<file path="src/rtl/cl_rd_ctrl_preafu.sv">
// Read-side sequencer for the pre-AFU cache-line frame buffer.
// Latches a frame's CL count, issues FIFO reads under a 2-credit limit,
// streams the CLs to the AFU with sop/eop markers, then pulses finish.
module cl_rd_ctrl_preafu #(
    parameter int CL                  = 512,
    parameter int w_NumOfST_in_AFUFrm = 16,
    parameter int LOG2_ST_PER_CL      = 0
) (
    input  logic                           clk,
    input  logic                           rst_n,
    input  logic                           ff_rd_ready,
    input  logic [w_NumOfST_in_AFUFrm-1:0] sb_len,
    output logic                           ff_rdreq,
    input  logic [CL-1:0]                  ff_q,
    output logic                           ff_rd_finish,
    output logic [CL-1:0]                  source_data,
    output logic                           source_valid,
    input  logic                           source_ready,
    output logic                           source_sop,
    output logic                           source_eop,
    output logic                           busy
);

    localparam int LW = w_NumOfST_in_AFUFrm;
    localparam logic [LW-1:0] LP_REM_MASK = LW'((64'd1 << LOG2_ST_PER_CL) - 64'd1);

    typedef enum logic [2:0] {
        S_IDLE,
        S_READ,
        S_DRAIN,
        S_FIN,
        S_GAP
    } state_t;

    state_t          r_state;
    state_t          w_state_nxt;
    logic [LW-1:0]   r_rd_left;
    logic [LW-1:0]   r_out_left;
    logic [LW-1:0]   w_cl_cnt;
    logic            r_first;
    logic            r_inflight;
    logic [CL-1:0]   r_skid [2];
    logic            r_wr_ptr;
    logic            r_rd_ptr;
    logic [1:0]      r_skid_cnt;
    logic            w_latch;
    logic            w_rdreq;
    logic            w_valid;
    logic            w_pop;
    logic            w_skid_wr;
    logic            w_skid_pop;

    // ceil(sb_len / 2^LOG2): whole CLs plus one for any partial remainder
    assign w_cl_cnt = (sb_len >> LOG2_ST_PER_CL) + LW'(|(sb_len & LP_REM_MASK));

    // The read in flight is treated as a virtual head entry: its data is
    // presented straight from ff_q and only lands in the skid if not taken.
    assign w_valid    = (r_skid_cnt != 2'd0) | r_inflight;
    assign w_pop      = w_valid & source_ready;
    assign w_skid_pop = w_pop & (r_skid_cnt != 2'd0);
    assign w_skid_wr  = r_inflight & ~(w_pop & (r_skid_cnt == 2'd0));

    assign source_valid = w_valid;
    assign source_data  = (r_skid_cnt != 2'd0) ? r_skid[r_rd_ptr] :
                          (r_inflight ? ff_q : '0);
    assign source_sop   = w_valid & r_first;
    assign source_eop   = w_valid & (r_out_left == LW'(1));
    assign ff_rdreq     = w_rdreq;
    assign ff_rd_finish = (r_state == S_FIN);
    assign busy         = (r_state == S_READ) | (r_state == S_DRAIN) | (r_state == S_FIN);

    // Next-state and read-request decode
    always_comb begin
        w_state_nxt = r_state;
        w_rdreq     = 1'b0;
        w_latch     = 1'b0;
        case (r_state)
            S_IDLE: begin
                if (ff_rd_ready) begin
                    w_latch = 1'b1;
                    // Zero-length frames pass through DRAIN so the finish
                    // pulse keeps the same two-cycle distance from the latch.
                    w_state_nxt = (w_cl_cnt == '0) ? S_DRAIN : S_READ;
                end
            end
            S_READ: begin
                w_rdreq = (r_rd_left != '0) &&
                          (({1'b0, r_skid_cnt} + {2'b00, r_inflight}) < 3'd2);
                if ((r_rd_left == '0) || ((r_rd_left == LW'(1)) && w_rdreq))
                    w_state_nxt = S_DRAIN;
            end
            S_DRAIN: begin
                if ((r_out_left == '0) || ((r_out_left == LW'(1)) && w_pop))
                    w_state_nxt = S_FIN;
            end
            S_FIN:   w_state_nxt = S_GAP;
            S_GAP:   w_state_nxt = S_IDLE;
            default: w_state_nxt = S_IDLE;
        endcase
    end

    // State register
    always_ff @(posedge clk or negedge rst_n) begin
        if (!rst_n) r_state <= S_IDLE;
        else        r_state <= w_state_nxt;
    end

    // Frame counters, first-beat flag and read-in-flight tracker
    always_ff @(posedge clk or negedge rst_n) begin
        if (!rst_n) begin
            r_rd_left  <= '0;
            r_out_left <= '0;
            r_first    <= 1'b0;
            r_inflight <= 1'b0;
        end else begin
            r_inflight <= w_rdreq;
            if (w_latch) begin
                r_rd_left  <= w_cl_cnt;
                r_out_left <= w_cl_cnt;
                r_first    <= 1'b1;
            end else begin
                if (w_rdreq) r_rd_left <= r_rd_left - LW'(1);
                if (w_pop) begin
                    r_out_left <= r_out_left - LW'(1);
                    r_first    <= 1'b0;
                end
            end
        end
    end

    // Two-entry output skid
    always_ff @(posedge clk or negedge rst_n) begin
        if (!rst_n) begin
            r_skid[0]  <= '0;
            r_skid[1]  <= '0;
            r_wr_ptr   <= 1'b0;
            r_rd_ptr   <= 1'b0;
            r_skid_cnt <= 2'd0;
        end else begin
            if (w_skid_wr) begin
                r_skid[r_wr_ptr] <= ff_q;
                r_wr_ptr         <= ~r_wr_ptr;
            end
            if (w_skid_pop) r_rd_ptr <= ~r_rd_ptr;
            case ({w_skid_wr, w_skid_pop})
                2'b10:   r_skid_cnt <= r_skid_cnt + 2'd1;
                2'b01:   r_skid_cnt <= r_skid_cnt - 2'd1;
                default: r_skid_cnt <= r_skid_cnt;
            endcase
        end
    end

    ap_skid_bound: assert property (@(posedge clk) disable iff (!rst_n)
        ({1'b0, r_skid_cnt} + {2'b00, r_inflight}) <= 3'd2);

endmodule

</file>
<file path="config.mk">
export PLATFORM = ihp-sg13g2
export DESIGN_NAME = cl_rd_ctrl_preafu
export DESIGN_NICKNAME = d
export VERILOG_FILES = /design/src/rtl/cl_rd_ctrl_preafu.sv
export SDC_FILE = /design/constraint.sdc
export NUM_CORES = 2
export LEC_CHECK = 0
export BUFFER_PORTS_ARGS = -buffer_cell sg13g2_buf_2
export CORE_MARGIN = 18
export CORE_UTILIZATION = 51
export CTS_CLUSTER_DIAMETER = 80
export DETAILED_ROUTE_END_ITERATION = 8
export MAX_ROUTING_LAYER = Metal4
export PLACE_DENSITY_LB_ADDON = 0.1
export SYNTH_ARGS = -nofsm -noshare
export SYNTH_HDL_FRONTEND = slang
export SYNTH_SLANG_ARGS = --single-unit
</file>
<file path="constraint.sdc">
create_clock -name clk -period 1.2 [get_ports clk]
set_input_delay 0.24 -clock clk [delete_from_list [all_inputs] [get_ports clk]]
set_output_delay 0.24 -clock clk [all_outputs]
set_load 0.02 [all_outputs]
</file>
==> flow_metrics.tcl <==
set metrics [dict create \
    grtUsageTotal_pct 19.6 \
    slew_headroom_pct 88.4 \
    placed_area_um2 115000 \
    routed_via_density 6.37 \
    clkTransAtPathRegs_ns 0.02 \
    antenna_found_initial 0 \
    violations "fanout limit, setup timing" \
    worstReg2RegStart "r_inflight" \
    drcViolationCount 0 \
    cp_common_cell "buf_8" \
    pre_cts_ws_ns -0.666 \
    synth_flop_cell "dfrbpq_1" \
    finalMaxSlewViolations 0 \
    final_nets 7831 \
    yosys-top-cells-area "dfrbpq_1 54%, mux2_1 19%, nand3_1 5.1%" \
    cts_max_level 5 \
    postRouteAntennaNets 0 \
    gr-total-overflow 0 \
    status "finished with violations" \
    setup.worst_path.class "reg2out" \
    path_cells "nor2_2 > buf_8 > buf_8 > buf_8 > buf_2 > nand3_1 > o21ai_1 > buf_2" \
    busiest_layer "Metal2" \
    cp_data_arrival_time_ns 1.55 \
    cp_slowest_cell "dfrbpq_2" \
    syn_nets 5334 \
    vias 46516 \
    hold_class "in2reg" \
    ios 1050 \
    leakagePower_nw 4520 \
    startpoint_type "register" \
    grt_pass1_wl_um 368000 \
    routed_wl_um 259000 \
    antenna_cells 0 \
    hpwl_um 195000 \
    end_kind "output port" \
    design_area_um2 141000 \
    cts_tree "built" \
    worst_pin_slew_ns 0.290 \
    use_metal3_pct 23.8 \
    maxCapViolations 0 \
    clock.fmax_ghz 0.557 \
    cp-endpoint "source_data[457]" \
    cp_top_family "buffers and inverters" \
    numCtsBuffers 183 \
    first_iter_violations 2598 \
    clk_latency_ns 0.42 \
    gp_congestion 0.781 \
    power_density_nw_per_um2 1530 \
    max_stage_delay_ns 0.18 \
    min_period_ns 1.79 \
    design.core.area_um2 187000 \
    cts-root-buf "buf_16" \
    place_inst 6507 \
    timing.final.crit_share_pct 149 \
    setup_tns_ns -379.66 \
    yosysTopAreaCell "dfrbpq_1" \
    synth_top_cell_area_share_pct 54.3 \
    synth_warnings 1 \
    cts_buffer_depth 4 \
    cts.sink_count 1065 \
    rows 114 \
    path_buf_inv 5 \
    skew_ns 0.0149 \
    dieArea_um2 221000 \
    r2r_setup_slack_ns -0.44 \
    grt_pass1_vias 48052 \
    grt_max_degree 17 \
    synth_cell_types 34 \
    drive_gt1_share_pct 31.3 \
    dr.pass1.iters 5 \
    drt-wirelength-per-cell_um 35.5 \
    critPathMaxFanout 8 \
    drv_fanout 1 \
    area_growth_pct 46.4 \
    hold-worst-slack_ns 0.0850 \
    postSynthCellCount 4802 \
    reg2regPathDepth 9 \
    setup_viol 1537 \
    stdcell_count 7306 \
    ir_drop_mv 29.6 \
    syn_area_um2 96100 \
    use_metal4_pct 0.835 \
    ys_seq_elements 1065 \
    use_metal2_pct 33.0 \
    crit_required_ns 0.96 \
    port_buffers 1049 \
    start_util_pct 51.4 \
    r2r-end "r_skid[543]" \
    rsz0062_at_grt "true" \
    yosysSeqAreaShare_pct 54.3 \
    worstSetupStartpoint "r_skid_cnt[0]" \
    taps 0 \
    fill_cells 6990 \
    cp_num_cells 8 \
    finalHoldViolCount 0 \
    die_y_um 470 \
    setup_slack_ns -0.594 \
    dieWidth_um 470 \
    avgSynthCellArea_um2 20.0 \
]
==> where the power goes <==
group	internal (mW)	switching [mW]
clock	23.0	11.1
combinational	55.7	45.6
sequential	73.1	6.35
total	152	63.0
==> sequential cells by signal, summed over array words and instances (netlist names) <==
register    flops
r_first         1
r_rd_left      16
r_skid       1024
r_skid_cnt      2
r_inflight      1
r_wr_ptr        1
r_rd_ptr        1
r_out_left     16
r_state         3
==> per-layer routing <==
layer	wire [um]	share of wire, %
Metal2	130000	50
Metal5	0	0
Metal3	118000	46
Metal4	10800	4.2
==> cells in the mapped netlist, types with 6 or more instances <==
| cell type | count |
|---|---|
| nand3_1 | 535 |
| xnor2_1 | 10 |
| buf_1 | 223 |
| buf_2 | 120 |
| inv_1 | 10 |
| o21ai_1 | 534 |
| dfrbpq_1 | 1065 |
| a21oi_1 | 534 |
| nor3_1 | 9 |
| nand3b_1 | 6 |
| mux2_1 | 1024 |
| nor2_1 | 19 |
| buf_8 | 35 |
| nand4_1 | 10 |
| nor2b_1 | 520 |
| xor2_1 | 10 |
| nand2_1 | 24 |
| buf_4 | 74 |
| nor4_1 | 8 |
==> metrics by stage <==
step / utilization, % / power, mW
after global routing: 75.3 / 223
after global placement: 61.4 / 161
after floorplan: - / 127
after CTS: 72.1 / 203
final: 75.3 / 215
after detailed placement: 61.5 / 163
==> layout make-up <==
type | count | area, um2 | area share [%]
clock buffers | 190 | 8600 | 6.11
repair buffers | 2766 | 39500 | 28.1
multi-input cells | 3273 | 40300 | 28.7
flip-flops and latches | 1065 | 52200 | 37.1
clock inverters | 2 | 14.5 | 0.0103
inverters | 10 | 54.4 | 0.0387
==> worst min-delay path by stage <==
stage	to	from	cells after the start	slack, ns
4_1_cts	r_skid[44]	ff_q[44]	2	0.0004
2_1_floorplan	r_wr_ptr	r_wr_ptr	1	0.27
3_3_place_gp	r_wr_ptr	r_wr_ptr	1	0.28
5_1_grt	r_skid[44]	ff_q[44]	2	0.009
6_report	r_skid[398]	ff_q[398]	2	0.09
3_5_place_dp	r_wr_ptr	r_wr_ptr	1	0.29
==> kinds of logic (layout without fill, tap and decap cells) <==
family | count (synthesis) | in the layout | synth area share (%)
simple gates | 1155 | 1155 | 11.0
buf+inv | 464 | 2968 | 4.94
mux | 1024 | 1024 | 19.3
flops | 1065 | 1065 | 54.3
compound gates | 1074 | 1074 | 10.2
xor+xnor | 20 | 20 | 0.302
==> cells in the final DEF (no fill, tap or decap), types with 10 or more instances in the layout <==
| cell | synthesis | final |
|---|---|---|
| buf_1 | 223 | 399 |
| o21ai_1 | 534 | 534 |
| nor2_1 | 19 | 19 |
| nand3_1 | 535 | 535 |
| nand4_1 | 10 | 10 |
| nand2_1 | 24 | 24 |
| xnor2_1 | 10 | 10 |
| buf_16 | 2 | 367 |
| mux2_1 | 1024 | 1024 |
| nor2b_2 | 0 | 109 |
| inv_1 | 10 | 10 |
| nor2b_1 | 520 | 411 |
| buf_8 | 35 | 298 |
| dlygate4sd3_1 | 0 | 532 |
| dfrbpq_1 | 1065 | 1062 |
| buf_2 | 120 | 1262 |
| buf_4 | 74 | 98 |
| xor2_1 | 10 | 10 |
| a21oi_2 | 1 | 138 |
| a21oi_1 | 534 | 397 |
==> timing repair <==
action,in CTS,in global routing
setup endpoints to repair,1533,1551
setup buffers,7,76
pin swaps,63,192
hold endpoints to repair,1023,0
hold buffers,532,0
resized for setup,363,586
No activity file was read; power rests on OpenSTA's default activity.
